==> src/rtl/usr_pkg.sv <==
// rtl/usr_pkg.sv - shared mode encodings and burst FSM state type for univ_shift_reg
package usr_pkg;

    localparam logic [1:0] MODE_HOLD = 2'b00;
    localparam logic [1:0] MODE_SHR  = 2'b01;
    localparam logic [1:0] MODE_SHL  = 2'b10;
    localparam logic [1:0] MODE_LOAD = 2'b11;

    typedef enum logic [1:0] {
        ST_IDLE  = 2'b00,
        ST_SHIFT = 2'b01,
        ST_DONE  = 2'b10
    } usr_state_t;

endpackage

==> src/rtl/usr_burst_ctrl.sv <==
// rtl/usr_burst_ctrl.sv - burst FSM and remaining-shift counter; decides load/shift/direction each edge
module usr_burst_ctrl
    import usr_pkg::*;
#(
    parameter int WIDTH = 8,
    parameter int CW    = $clog2(WIDTH) + 1
) (
    input  logic          clk,
    input  logic          rs_n,
    input  logic [1:0]    mode,
    input  logic          start,
    input  logic [CW-1:0] amount,
    output logic          shift_en,
    output logic          dir,
    output logic          load_en,
    output logic          busy,
    output logic          done
);

    usr_state_t    state_q, state_d;
    logic [CW-1:0] rem_q, rem_d;
    logic          dir_q, dir_d;
    logic [CW-1:0] count;
    logic          is_shift_mode;

    assign count         = (amount > CW'(WIDTH)) ? CW'(WIDTH) : amount;
    assign is_shift_mode = (mode == MODE_SHR) || (mode == MODE_SHL);

    always_comb begin
        state_d  = state_q;
        rem_d    = rem_q;
        dir_d    = dir_q;
        shift_en = 1'b0;
        dir      = dir_q;
        load_en  = 1'b0;
        busy     = 1'b0;
        done     = 1'b0;
        case (state_q)
            ST_IDLE: begin
                dir = (mode == MODE_SHL);
                if (mode == MODE_LOAD) begin
                    load_en = 1'b1;
                end else if (is_shift_mode) begin
                    if (start) begin
                        dir_d = (mode == MODE_SHL);
                        if (count == '0) begin
                            state_d = ST_DONE;
                        end else begin
                            // First burst shift happens on the start edge itself
                            shift_en = 1'b1;
                            busy     = 1'b1;
                            rem_d    = count - CW'(1);
                            state_d  = (count == CW'(1)) ? ST_DONE : ST_SHIFT;
                        end
                    end else begin
                        shift_en = 1'b1;
                    end
                end
            end
            ST_SHIFT: begin
                shift_en = 1'b1;
                busy     = 1'b1;
                rem_d    = rem_q - CW'(1);
                if (rem_q == CW'(1)) begin
                    state_d = ST_DONE;
                end
            end
            ST_DONE: begin
                done    = 1'b1;
                state_d = ST_IDLE;
            end
            default: state_d = ST_IDLE;
        endcase
    end

    always_ff @(posedge clk or negedge rs_n) begin
        if (!rs_n) begin
            state_q <= ST_IDLE;
            rem_q   <= '0;
            dir_q   <= 1'b0;
        end else begin
            state_q <= state_d;
            rem_q   <= rem_d;
            dir_q   <= dir_d;
        end
    end

endmodule

==> src/rtl/univ_shift_reg.sv <==
// rtl/univ_shift_reg.sv - universal shift register with load, hold and burst shift
// Optional USR_ROTATE_EN: shifts rotate and the serial inputs are ignored.
module univ_shift_reg
    import usr_pkg::*;
#(
    parameter int WIDTH = 8,
    parameter int CW    = $clog2(WIDTH) + 1
) (
    input  logic             clk,
    input  logic             rs_n,
    input  logic [1:0]       mode,
    input  logic [WIDTH-1:0] din,
    input  logic             sin_r,
    input  logic             sin_l,
    input  logic             start,
    input  logic [CW-1:0]    amount,
    output logic [WIDTH-1:0] q,
    output logic             so_r,
    output logic             so_l,
    output logic             busy,
    output logic             done
);

    logic [WIDTH-1:0] q_q, q_d;
    logic             shift_en, dir, load_en;
    logic             fill_r, fill_l;

    usr_burst_ctrl #(
        .WIDTH (WIDTH),
        .CW    (CW)
    ) u_ctrl (
        .clk      (clk),
        .rs_n     (rs_n),
        .mode     (mode),
        .start    (start),
        .amount   (amount),
        .shift_en (shift_en),
        .dir      (dir),
        .load_en  (load_en),
        .busy     (busy),
        .done     (done)
    );

`ifdef USR_ROTATE_EN
    assign fill_r = q_q[0];
    assign fill_l = q_q[WIDTH-1];
`else
    assign fill_r = sin_r;
    assign fill_l = sin_l;
`endif

    always_comb begin
        q_d = q_q;
        if (load_en) begin
            q_d = din;
        end else if (shift_en) begin
            q_d = dir ? {q_q[WIDTH-2:0], fill_l} : {fill_r, q_q[WIDTH-1:1]};
        end
    end

    always_ff @(posedge clk or negedge rs_n) begin
        if (!rs_n) begin
            q_q <= '0;
        end else begin
            q_q <= q_d;
        end
    end

    assign q    = q_q;
    assign so_r = q_q[0];
    assign so_l = q_q[WIDTH-1];

endmodule

==> config.mk <==
export PLATFORM = asap7
export DESIGN_NAME = univ_shift_reg
export DESIGN_NICKNAME = d
export VERILOG_FILES = /design/src/rtl/usr_pkg.sv /design/src/rtl/usr_burst_ctrl.sv /design/src/rtl/univ_shift_reg.sv
export SDC_FILE = /design/constraint.sdc
export NUM_CORES = 1
export LEC_CHECK = 0
export BUFFER_PORTS_ARGS = -buffer_cell BUFx2_ASAP7_75t_R
export CELL_PAD_IN_SITES_DETAIL_PLACEMENT = 1
export CELL_PAD_IN_SITES_GLOBAL_PLACEMENT = 1
export CORE_MARGIN = 0.5
export CORE_UTILIZATION = 45
export CORNER = TC
export DETAILED_ROUTE_END_ITERATION = 6
export PLACE_DENSITY = 0.95
export SLEW_MARGIN = 20
export SYNTH_ARGS = -nofsm -noshare
export SYNTH_HDL_FRONTEND = slang
export SYNTH_HIERARCHICAL = 1
export SYNTH_MINIMUM_KEEP_SIZE = 0
export SYNTH_SLANG_ARGS = --single-unit
==> constraint.sdc <==
# times in ps, capacitances in fF
create_clock -name clk -period 510 [get_ports clk]
set_clock_uncertainty 5 [all_clocks]
set_input_delay 0 -clock clk [delete_from_list [all_inputs] [get_ports clk]]
set_output_delay 0 -clock clk [all_outputs]
set_load 2 [all_outputs]
# == Word level (Yosys, flattened, before mapping) ==
# Cells that the tools add are included.
# W data, S select, Z words.
# word_totals
inputBits,19
regBits,15
# classes
n_reduce_logical,8
add_sub_neg,2
n_lt_le_gt_ge,1
n_mux,29
n_eq_ne,12
n_bitwise,1
# op_table
cell,n
$mux W8,3
$mux W4,5
$mux W2,6
$mux W1,11
$eq A4 B1 Y1 const B,2
$pmux W4 S2,1
$reduce_and A4 Y1,2
$sub A4 B1 Y4 const B,2
$eq A2 B2 Y1 const B,3
$ne A2 B2 Y1 const B,3
$reduce_and A5 Y1,1
$eq A2 B1 Y1 const B,2
$gt A4 B4 Y1 const B,1
$logic_not A4 Y1,1
$ne A2 B1 Y1 const B,2
$pmux W1 S2,2
$pmux W2 S2,1
$reduce_bool A2 Y1,2
$logic_not A2 Y1,1
$logic_or A1 B1 Y1,1
$not A1 Y1,1

# == Depth between registers and ports, before layout ==
# Gate-level depths: netlist (run 1).
# depth
ltp_word,10
ltp_mapped,8
mapped_depth_nobuf,7

# == Hierarchy ==
# Netlist (run 1), hierarchy kept.
# by_module_without_submodules
module,area_each_um2,instances,seq_area_each_um2,cells_each
univ_shift_reg,8.311,1,3.033,65
usr_burst_ctrl,8.063,1,2.654,63

# == Least setup slack after synthesis (run 1) ==
# No wires, ideal clock.
# synth_timing
path_kind,flip-flop to flip-flop
from,register u_ctrl.state_q[1]
to,"register q_q[7], in the netlist q[7]"
period_less_slack_ps,257.0
required_time_ps,486.2
path_stages_with_launch,9
n_path_buf,3
t_arrival_ps,233.3
slack_ps,253.0
cell_sequence,DFFASRHQNx1 > BUFx2 > AND4x1 > AO21x1 > BUFx12f > BUFx12f > NAND2x1 > OA21x2 > AO21x2
# synth_via
elab_chain_len,5
word_cells_on_any_way,9
classes_between,eq/ne: 1; mux: 6; reduce/logical: 2
# synth_lines
item,line,rtl
"start, declared",usr_burst_ctrl.sv:20,"usr_state_t state_q, state_d;"
"start signal, assigned",usr_burst_ctrl.sv:82,state_q <= state_d;
$logic_not A2 Y1,usr_burst_ctrl.sv:38,case (state_q)
$mux W1,usr_burst_ctrl.sv:38,
net dir,univ_shift_reg.sv:25,"logic shift_en, dir, load_en;"
$mux W8,univ_shift_reg.sv:57,"q_d = dir ? {q_q[WIDTH-2:0], fill_l} : {fill_r, q_q[WIDTH-1:1]};"
$mux W8,univ_shift_reg.sv:56,end else if (shift_en) begin
$mux W8,univ_shift_reg.sv:54,if (load_en) begin
"end signal, assigned",univ_shift_reg.sv:65,q_q <= q_d;
"end, declared",univ_shift_reg.sv:24,"logic [WIDTH-1:0] q_q, q_d;"
# The timed path passes the listed nets, and every way through them passes these cells. The select of a mux whose other input is x is not followed.
# A chain may end at the register's enable or synchronous reset.

# == Worst setup path in the final report (run 1) ==
# Ends and elaborated chain as after synthesis.

==> results of run 1 <==
through the flow:
step                      worst slack, ps  area (µm²)  util (%)  power (mW)  std cells
after floorplan                       253        16.9         -       0.186        141
after global placement                218        19.3      54.8       0.197        207
after detailed placement              210        19.3      54.8       0.201        207
after CTS                             195        21.3      60.4       0.226        234
after global routing                  185        21.3      60.4       0.235        234
final                                 194        21.3      60.4       0.227        234
layer usage:
| layer | vias to the layer above | GRT usage, % |
|---|---|---|
| M2 | 752 | 22.1 |
| M3 | 88 | 21.9 |
| M6 | 0 | 0 |
| M7 | - | 0 |
| M1 | 544 | - |
| M4 | 9 | 1.86 |
| M5 | 0 | 2.87 |
report_power, final:
part           switching (mW)  total [mW]  internal, mW  leakage, nW
clock                  0.0112      0.0192       0.00799        0.273
combinational          0.0634       0.133        0.0695         11.4
sequential             0.0210      0.0746        0.0536         2.53
logic make-up after synthesis:
family | Yosys count | share of synthesized area (%)
AOI/OAI and AO/OA | 38 | 27.0
xor gates and xnor gates | 2 | 1.96
buffers and inverters | 33 | 13.3
DFF | 15 | 34.7
other | 2 | 0.534
and+or+nand+nor | 38 | 22.5
worst max-delay path by stage:
stage	cells after the start	slack (ps)	endpoint
after floorplan	8	253	q[7]
final	5	194	q[7]
after global routing	5	185	q[7]
after global placement	5	218	q[4]
after CTS	5	195	q[7]
after detailed placement	5	210	q[2]
worst max-delay path, cell delays in order, from the launching register on:
cell and delay (ps):
DFFASRHQNx1 96, AND4x1 43, AO21x1 71, OA21x2 45, AO21x2 21, BUFx2 17
flip-flops by register name, summed over array words and instances (netlist names):
name,flops
u_ctrl/state_q,2
u_ctrl/rem_q,4
u_ctrl/dir_q,1
q,8
Yosys cell counts (3+ instances only):
master,n
AO21x1,13
DFFASRHQNx1,15
OA22x2,3
OR3x1,9
OA211x2,3
AND2x2,5
NAND2x1,4
NOR3x1,3
NOR2x1,9
BUFx2,3
AO221x2,5
INVx1,24
OA21x2,4
what timing repair did:
item                                   4_1_cts  5_1_grt
endpoints found under the hold margin       25        0
setup buffers                                0        0
hold buffers                                23        0
area by class of cell:
cell class	count	share of cell area (%)
inverters	25	5.20
clock buffers	4	1.37
flip-flops and latches	15	26.7
well taps	44	6.02
repair buffers	53	18.1
tie cells	15	3.08
multi-input cells	78	39.5
cell usage in the layout (no fill, tap or decap), types with 3 or more instances in the layout:
master        n
OA22x2        3
AO21x1       13
OR3x1         9
NOR3x1        3
AND2x2        5
NAND2x1       4
NOR2x1        9
OA21x2        4
OA211x2       3
TIEHIx1      15
BUFx2        57
DFFASRHQNx1  15
INVx1        24
AO221x2       5
==> out/results.txt, run 1 <==
I/O Buffers -> 30
Yosys top cell by area -> DFFASRHQNx1
Setup violations, final -> 0
FF+latch count, synth -> 15
Power Dens Cells -> 10600 nW/µm²
RSZ-0062 raised after global routing -> false
Total GRT Usage -> 10.0%
Die height -> 7.03 µm
M3 WL -> 200 µm
Pre-Repair DR Iteration Count -> 4
Vias per std cell -> 5.95
Synthesized area -> 16.4 µm²
Async SR Flop Fraction -> 100%
DRT antenna net count -> 0
Skew-Pair Late Insertion Delay -> 43 ps
Multi-input gate area in the final layout -> 8.43 µm²
Lkg Pwr -> 14.2 nW
Ys flop type -> DFFASRHQNx1
Clock sink count -> 15
Relative slew margins -> 57.2%
Initial Utilization -> 46.4%
M4 Routed Length -> 25 µm
Run status -> finished clean
FP Rows -> 22
CTS tree -> built
Area Overhead vs Synth -> 30.2%
GRT Residual Overflow -> 0
Least-Margin Pin Slew -> 137 ps
DRT M2 WL -> 143 µm
Synth top area cells -> DFFASRHQNx1 35%, AO21x1 6.9%, INVx1 6.4%
# diodes -> 0
Final-layout fill cell count -> 294
H-tree Lvls -> 1
Setup_tns -> 0 ps
Worst reg2reg endpoint -> q[7]
Drt drc -> 0
CP startpoint -> u_ctrl/state_q[1]
Routed len/inst -> 1.61 µm
WS Path Type -> reg -> reg
WL final -> 376 µm
Fin. max-slew vios -> 0
Worst Path Arrival -> 339 ps
FF-to-FF Start -> u_ctrl/state_q[1]
Hold crit path type -> in -> async
I/O pin count -> 31
Crit end category -> flop
Register-to-register setup slack -> 194 ps
Via count -> 1393
Synthesized area per cell -> 0.128 µm²
Core area -> 35.3 µm²
Yosys cell types -> 33
Yosys warning count -> 33
Synthesized instance count -> 128
Clock root buffer -> BUFx2
Top cell type's share of synthesized area -> 34.7%
CP max FO -> 16
CTS max path bufs -> 2
Placer Congestion -> 0.479
Pin count of the biggest net entering global routing -> 18
Register area share after synthesis -> 34.7%
Fin crit period -> 316 ps
Endpoints failing hold -> 0
Top Layer Used -> M5
CTS resizes -> 0
Type of origin of the critical path -> flop
Worst EP required -> 533 ps
Clock transition at path regs -> 27 ps
Achievable Freq -> 3.16 GHz
First-pass GRT wire length -> 640 µm
Number of global-route vias before repair -> 1433
Net count reported at finish -> 210
Total of max-cap violations -> 0
Min Hold Slack -> 1.83 ps
Die width -> 7.03 µm
Final Cycle Share -> 62.1%
Path depth of the worst reg2reg path -> 5
Register area -> 5.69 µm²
VDD IR max -> 2.34 mV
Starting DRT DRC Count -> 57
Die Footprint -> 49.4 µm²
Detailed Place HPWL -> 269 µm
Cts bufs inserted -> 3
Share of layout cells above drive strength 1 -> 45.8%
Note: power is estimated with default switching activity, not from simulation.
==> inputs of run 2 (changes only) <==
--- a/config.mk
+++ b/config.mk
@@ -5,14 +5,15 @@
 export SDC_FILE = /design/constraint.sdc
 export NUM_CORES = 1
 export LEC_CHECK = 0
+export ABC_AREA = 1
 export BUFFER_PORTS_ARGS = -buffer_cell BUFx2_ASAP7_75t_R
 export CELL_PAD_IN_SITES_DETAIL_PLACEMENT = 1
 export CELL_PAD_IN_SITES_GLOBAL_PLACEMENT = 1
 export CORE_MARGIN = 0.5
-export CORE_UTILIZATION = 45
+export CORE_UTILIZATION = 42
 export CORNER = TC
 export DETAILED_ROUTE_END_ITERATION = 6
-export PLACE_DENSITY = 0.95
+export PLACE_DENSITY = 0.92
 export SLEW_MARGIN = 20
 export SYNTH_ARGS = -nofsm -noshare
 export SYNTH_HDL_FRONTEND = slang
==> constraint.sdc (replaced) <==
# times in ps, capacitances in fF
create_clock -name clk -period 300 [get_ports clk]
set_clock_uncertainty 5 [all_clocks]
set_input_delay 0 -clock clk [delete_from_list [all_inputs] [get_ports clk]]
set_output_delay 0 -clock clk [all_outputs]
set_load 2 [all_outputs]
==> run 2 against run 1 <==
Effect of this change:
- via count up 5.4%
- critical endpoint is now busy
- setup slack lost 180 ps
- design area is 18% higher
- synthesized cell count increased by 15%
- largest cell class unchanged
==> out/results.txt, run 2 <==
Run status -> finished clean
# diodes -> 0
VDD IR max -> 3.47 mV
Register area share after synthesis -> 30.9%
CTS resizes -> 0
Starting DRT DRC Count -> 9
Vias per std cell -> 5.32
Synth top area cells -> DFFASRHQNx1 31%, OAI21x1 13%, NOR2x1 10%
Main combinational cell family by area after synthesis -> simple AND/OR/NAND/NOR gates
Initial Utilization -> 43.4%
Type of origin of the critical path -> flop
Lkg Pwr -> 17.2 nW
Worst EP required -> 295 ps
First-pass GRT wire length -> 638 µm
Yosys warning count -> 33
Setup violations, final -> 0
CTS tree -> built
CP max FO -> 6
DRT antenna net count -> 0
FF-to-FF Start -> u_ctrl/state_q[0]
Clock root buffer -> BUFx2
Die width -> 7.62 µm
CP startpoint -> u_ctrl/state_q[0]
Complex-gate fraction of the synthesized area -> 24.7%
Dpl cells -> 237
RSZ-0062 raised after global routing -> false
Commonest non-fill, non-tap cell in the layout -> BUFx2
Fin crit period -> 285 ps
Crit end category -> primary output
Pre-Repair DR Iteration Count -> 2
Drt drc -> 0
Cts bufs inserted -> 3
WL final -> 380 µm
XOR/XNOR share of the synthesized area -> 1.74%
Clock transition at path regs -> 29 ps
Pin count of the biggest net entering global routing -> 16
Hold crit path type -> in -> reg
I/O pin count -> 31
Least-Margin Pin Slew -> 94.6 ps
Relative slew margins -> 70.4%
FP Rows -> 24
Net count reported at finish -> 248
Endpoints failing hold -> 0
Most common cell in the netlist -> INVx1
Total of max-cap violations -> 0
Placer Congestion -> 0.496
Clock sink count -> 15
Skew-Pair Late Insertion Delay -> 44 ps
Top cell type's share of synthesized area -> 30.9%
Largest register FFs -> 8
Yosys top cell by area -> DFFASRHQNx1
Power Dens Cells -> 20200 nW/µm²
FF+latch count, synth -> 15
Worst Path Arrival -> 280 ps
Detailed Place HPWL -> 273 µm
Min-delay src -> start
Synthesized instance count -> 147
Final cell count without fillers -> 276
Via count -> 1468
GRT Residual Overflow -> 0
Die Footprint -> 58.0 µm²
Core area -> 42.3 µm²
Async SR Flop Fraction -> 100%
Post-synthesis adder-cell area fraction -> 0%
Total GRT Usage -> 8.76%
Synthesized area -> 18.4 µm²
Setup_tns -> 0 ps
H-tree Lvls -> 1
Synthesized area per cell -> 0.125 µm²
Die height -> 7.62 µm
Commonest cells in the netlist -> 24 x INVx1, 21 x NOR2x1, 20 x OAI21x1, 15 x DFFASRHQNx1, 11 x NAND2x1
Simple-gate area share of the yosys netlist -> 31.5%
Final Cycle Share -> 95.0%
CTS max path bufs -> 2
Number of global-route vias before repair -> 1472
Share of layout cells above drive strength 1 -> 42.5%
Ys flop type -> DFFASRHQNx1
Routed len/inst -> 1.38 µm
Fin. max-slew vios -> 0
Highest-count cells in the layout ignoring fill and taps -> 68 x BUFx2, 24 x INVx1, 21 x NOR2x1, 20 x OAI21x1
WS Path Type -> reg -> out
I/O Buffers -> 30
Area Overhead vs Synth -> 36.2%
Achievable Freq -> 3.51 GHz
Yosys cell types -> 22
## run 2: report_power, final
part           internal [mW]  leakage [nW]  switching (mW)
clock                 0.0136         0.273          0.0200
sequential            0.0973          2.52          0.0305
combinational          0.139          14.4           0.207
## run 2: through the flow
stage	total power [mW]	utilization, %	setup WS (ps)	cell area (µm²)	hold slack (ps)
after floorplan	0.413	-	2.46	19.0	-26.2
final	0.507	59.2	15.0	25.0	2.63
after CTS	0.505	58.3	11.9	24.7	0.247
after detailed placement	0.461	52.4	13.5	22.2	5.75
after global placement	0.456	52.4	19.3	22.2	5.66
after global routing	0.530	59.2	4.24	25.0	1.88
## run 2: path summary, 6_finish.rpt
| path | to | slack, ps | cells after the start |
|---|---|---|---|
| min in group asynchronous | q[0] | 16 | 5 |
| min | u_ctrl/dir_q | 3 | 4 |
| min reg2reg | u_ctrl/dir_q | 51 | 1 |
| max reg2reg | q[2] | 16 | 8 |
| max in group asynchronous | u_ctrl/rem_q[2] | 252 | 5 |
| max | busy | 15 | 7 |
## run 2: metal layers
layer	vias to the layer above	routed length (µm)	GRT usage (%)
M7	-	0	0
M6	0	0	0
M5	0	8	1.97
M4	13	27	2.45
M3	56	209	19.9
M2	793	135	17.6
M1	606	-	-
## run 2: kinds of logic after synthesis
family / Yosys count
xor+xnor: 2
compound gates: 38
other cells: 2
flops: 15
simple gates: 58
buf+inv: 32
## run 2: final cells by class
class                      instances  area (µm²)
multi-input combinational         98        10.6
tap                               48        1.40
sequential                        15        5.69
tie                               15       0.656
inverter                          27        1.27
timing repair buffer              69        5.10
fill                             358        17.3
clock buffer                       4       0.292
## run 2: repair_timing
| item | CTS | global route |
|---|---|---|
| setup buffers | 0 | 1 |
| endpoints found under the hold margin | 27 | 4 |
| endpoints found under the setup margin | 0 | 1 |
| hold buffers | 30 | 4 |
## run 2: critical path: stages (launching register included)
cell and delay, ps:
DFFASRHQNx1 76, AND2x4 32, INVx3 9, AOI21x1 42, INVx3 18, NAND2x2 22
INVx1 11, BUFx2 22
==> inputs of run 3 (changes only) <==
--- a/config.mk
+++ b/config.mk
@@ -10,10 +10,10 @@
 export CELL_PAD_IN_SITES_DETAIL_PLACEMENT = 1
 export CELL_PAD_IN_SITES_GLOBAL_PLACEMENT = 1
 export CORE_MARGIN = 0.5
-export CORE_UTILIZATION = 42
+export CORE_UTILIZATION = 35
 export CORNER = TC
 export DETAILED_ROUTE_END_ITERATION = 6
-export PLACE_DENSITY = 0.92
+export PLACE_DENSITY = 0.81
 export SLEW_MARGIN = 20
 export SYNTH_ARGS = -nofsm -noshare
 export SYNTH_HDL_FRONTEND = slang
==> run 3 against run 2 <==
Effect of this change:
- register-to-register slack got worse by 3 ps
- fmax fell by 0.66%
- die area rose by 17%
- hold slack got worse by 0.88 ps
==> out/results.txt, run 3 (same netlist as run 2, synthesis figures left out) <==
Run status -> finished clean
First-pass GRT wire length -> 589 µm
GR peak layer -> M3
CP max FO -> 6
Placer Congestion -> 0.490
Hold crit path type -> in -> async
CTS tree -> built
Clock sink count -> 15
Power Dens Cells -> 21000 nW/µm²
Fin crit period -> 287 ps
Total of max-cap violations -> 0
Type of origin of the critical path -> flop
Highest-count cells in the layout ignoring fill and taps -> 62 x BUFx2, 24 x INVx1, 21 x NOR2x1, 20 x OAI21x1
Clock root buffer -> BUFx2
Final Power -> 533 µW
Fin. max-slew vios -> 0
Pre-Repair DR Iteration Count -> 2
CTS resizes -> 0
Achievable Freq -> 3.49 GHz
FP Rows -> 26
Pin count of the biggest net entering global routing -> 16
DP Area -> 22.5 µm²
Path depth of the worst reg2reg path -> 8
Drt drc -> 0
Total GRT Usage -> 6.89%
Min Hold Slack -> 1.75 ps
Crit path capture -> q[0]
Net count reported at finish -> 248
Worst Path Arrival -> 309 ps
Detailed Place HPWL -> 268 µm
M2 Use GR -> 14.3%
Skew-Pair Late Insertion Delay -> 43 ps
Clock transition at path regs -> 28 ps
Initial Utilization -> 36.5%
Relative slew margins -> 75.1%
Share of layout cells above drive strength 1 -> 42.5%
# diodes -> 0
I/O Buffers -> 30
VDD IR max -> 4.11 mV
Grt M3 use -> 15.1%
Core area -> 50.4 µm²
Via count -> 1401
Final-layout fill cell count -> 397
DRT antenna net count -> 0
Setup_tns -> 0 ps
Die Footprint -> 68.0 µm²
CP startpoint -> u_ctrl/state_q[0]
Commonest non-fill, non-tap cell in the layout -> BUFx2
Register-to-register setup slack -> 13 ps
Starting DRT DRC Count -> 29
Largest register FFs -> 8
I/O pin count -> 31
GRT Residual Overflow -> 0
Fin area -> 25.4 µm²
Number of global-route vias before repair -> 1386
CTS max path bufs -> 2
Die width -> 8.25 µm
Cts bufs inserted -> 3
Worst EP required -> 322 ps
WS Path Type -> reg -> reg
FF-to-FF Start -> u_ctrl/state_q[0]
Area Overhead vs Synth -> 38.0%
WL final -> 354 µm
Crit end category -> flop
Worst reg2reg endpoint -> q[0]
Global Route M4 Usage -> 1.97%
Vias per std cell -> 5.00
Final Core Density -> 50.3%
Endpoints failing hold -> 0
Final Cycle Share -> 95.6%
H-tree Lvls -> 1
Die height -> 8.25 µm
Routed len/inst -> 1.26 µm
Setup violations, final -> 0
Least-Margin Pin Slew -> 79.6 ps
Lkg Pwr -> 17.6 nW
RSZ-0062 raised after global routing -> false
[run 3: routing by layer]
layer,share of wire [%],wire length (µm)
M7,0,0
M6,0,0
M5,1.7,6
M4,6.5,23
M3,52,183
M2,40,140
[run 3: final cells by class]
cell class              count  area (µm²)  area share (%)
repair buffers             69        5.31            20.9
multi-input cells          98        10.6            42.0
flip-flops and latches     15        5.69            22.4
well taps                  52        1.52            5.98
tie cells                  15       0.656            2.59
inverters                  27        1.27            5.00
clock buffers               4       0.292            1.15
[run 3: repair_timing]
| action | CTS | global route |
|---|---|---|
| setup buffers | 0 | 5 |
| hold endpoints to repair | 27 | 0 |
| hold buffers | 28 | 0 |
| endpoints found under the setup margin | 0 | 1 |
[run 3: per-stage QoR]
| step | setup WS (ps) | instances |
|---|---|---|
| 2_1_floorplan | 2.46 | 160 |
| 3_3_place_gp | 31.9 | 243 |
| 3_5_place_dp | 29.1 | 243 |
| 4_1_cts | 9.55 | 275 |
| 5_1_grt | 4.09 | 280 |
| 6_report | 13.1 | 280 |
[run 3: worst min path at each step]
| stage | endpoint | cells past startpoint | slack, ps |
|---|---|---|---|
| global route | q[0] | 4 | 2 |
| floorplan | q[0] | 0 | -26 |
| finish | q[5] | 4 | 2 |
| global placement | q[1] | 1 | 6 |
| detailed placement | q[0] | 1 | 6 |
| CTS | q[5] | 4 | 0.8 |
[run 3: where the power goes]
group          internal (mW)  leakage, nW  switching [mW]
clock network         0.0136        0.273          0.0187
logic                  0.162         14.8           0.212
registers             0.0974         2.52          0.0294
[run 3: critical path: stages (launching register included)]
cell and delay [ps]:
DFFASRHQNx1 65, AND2x4 28, AND3x1 31, AO21x1 42
BUFx6f 31, AND2x2 21, OAI21x1 13, NAND2x2 15
BUFx2 18
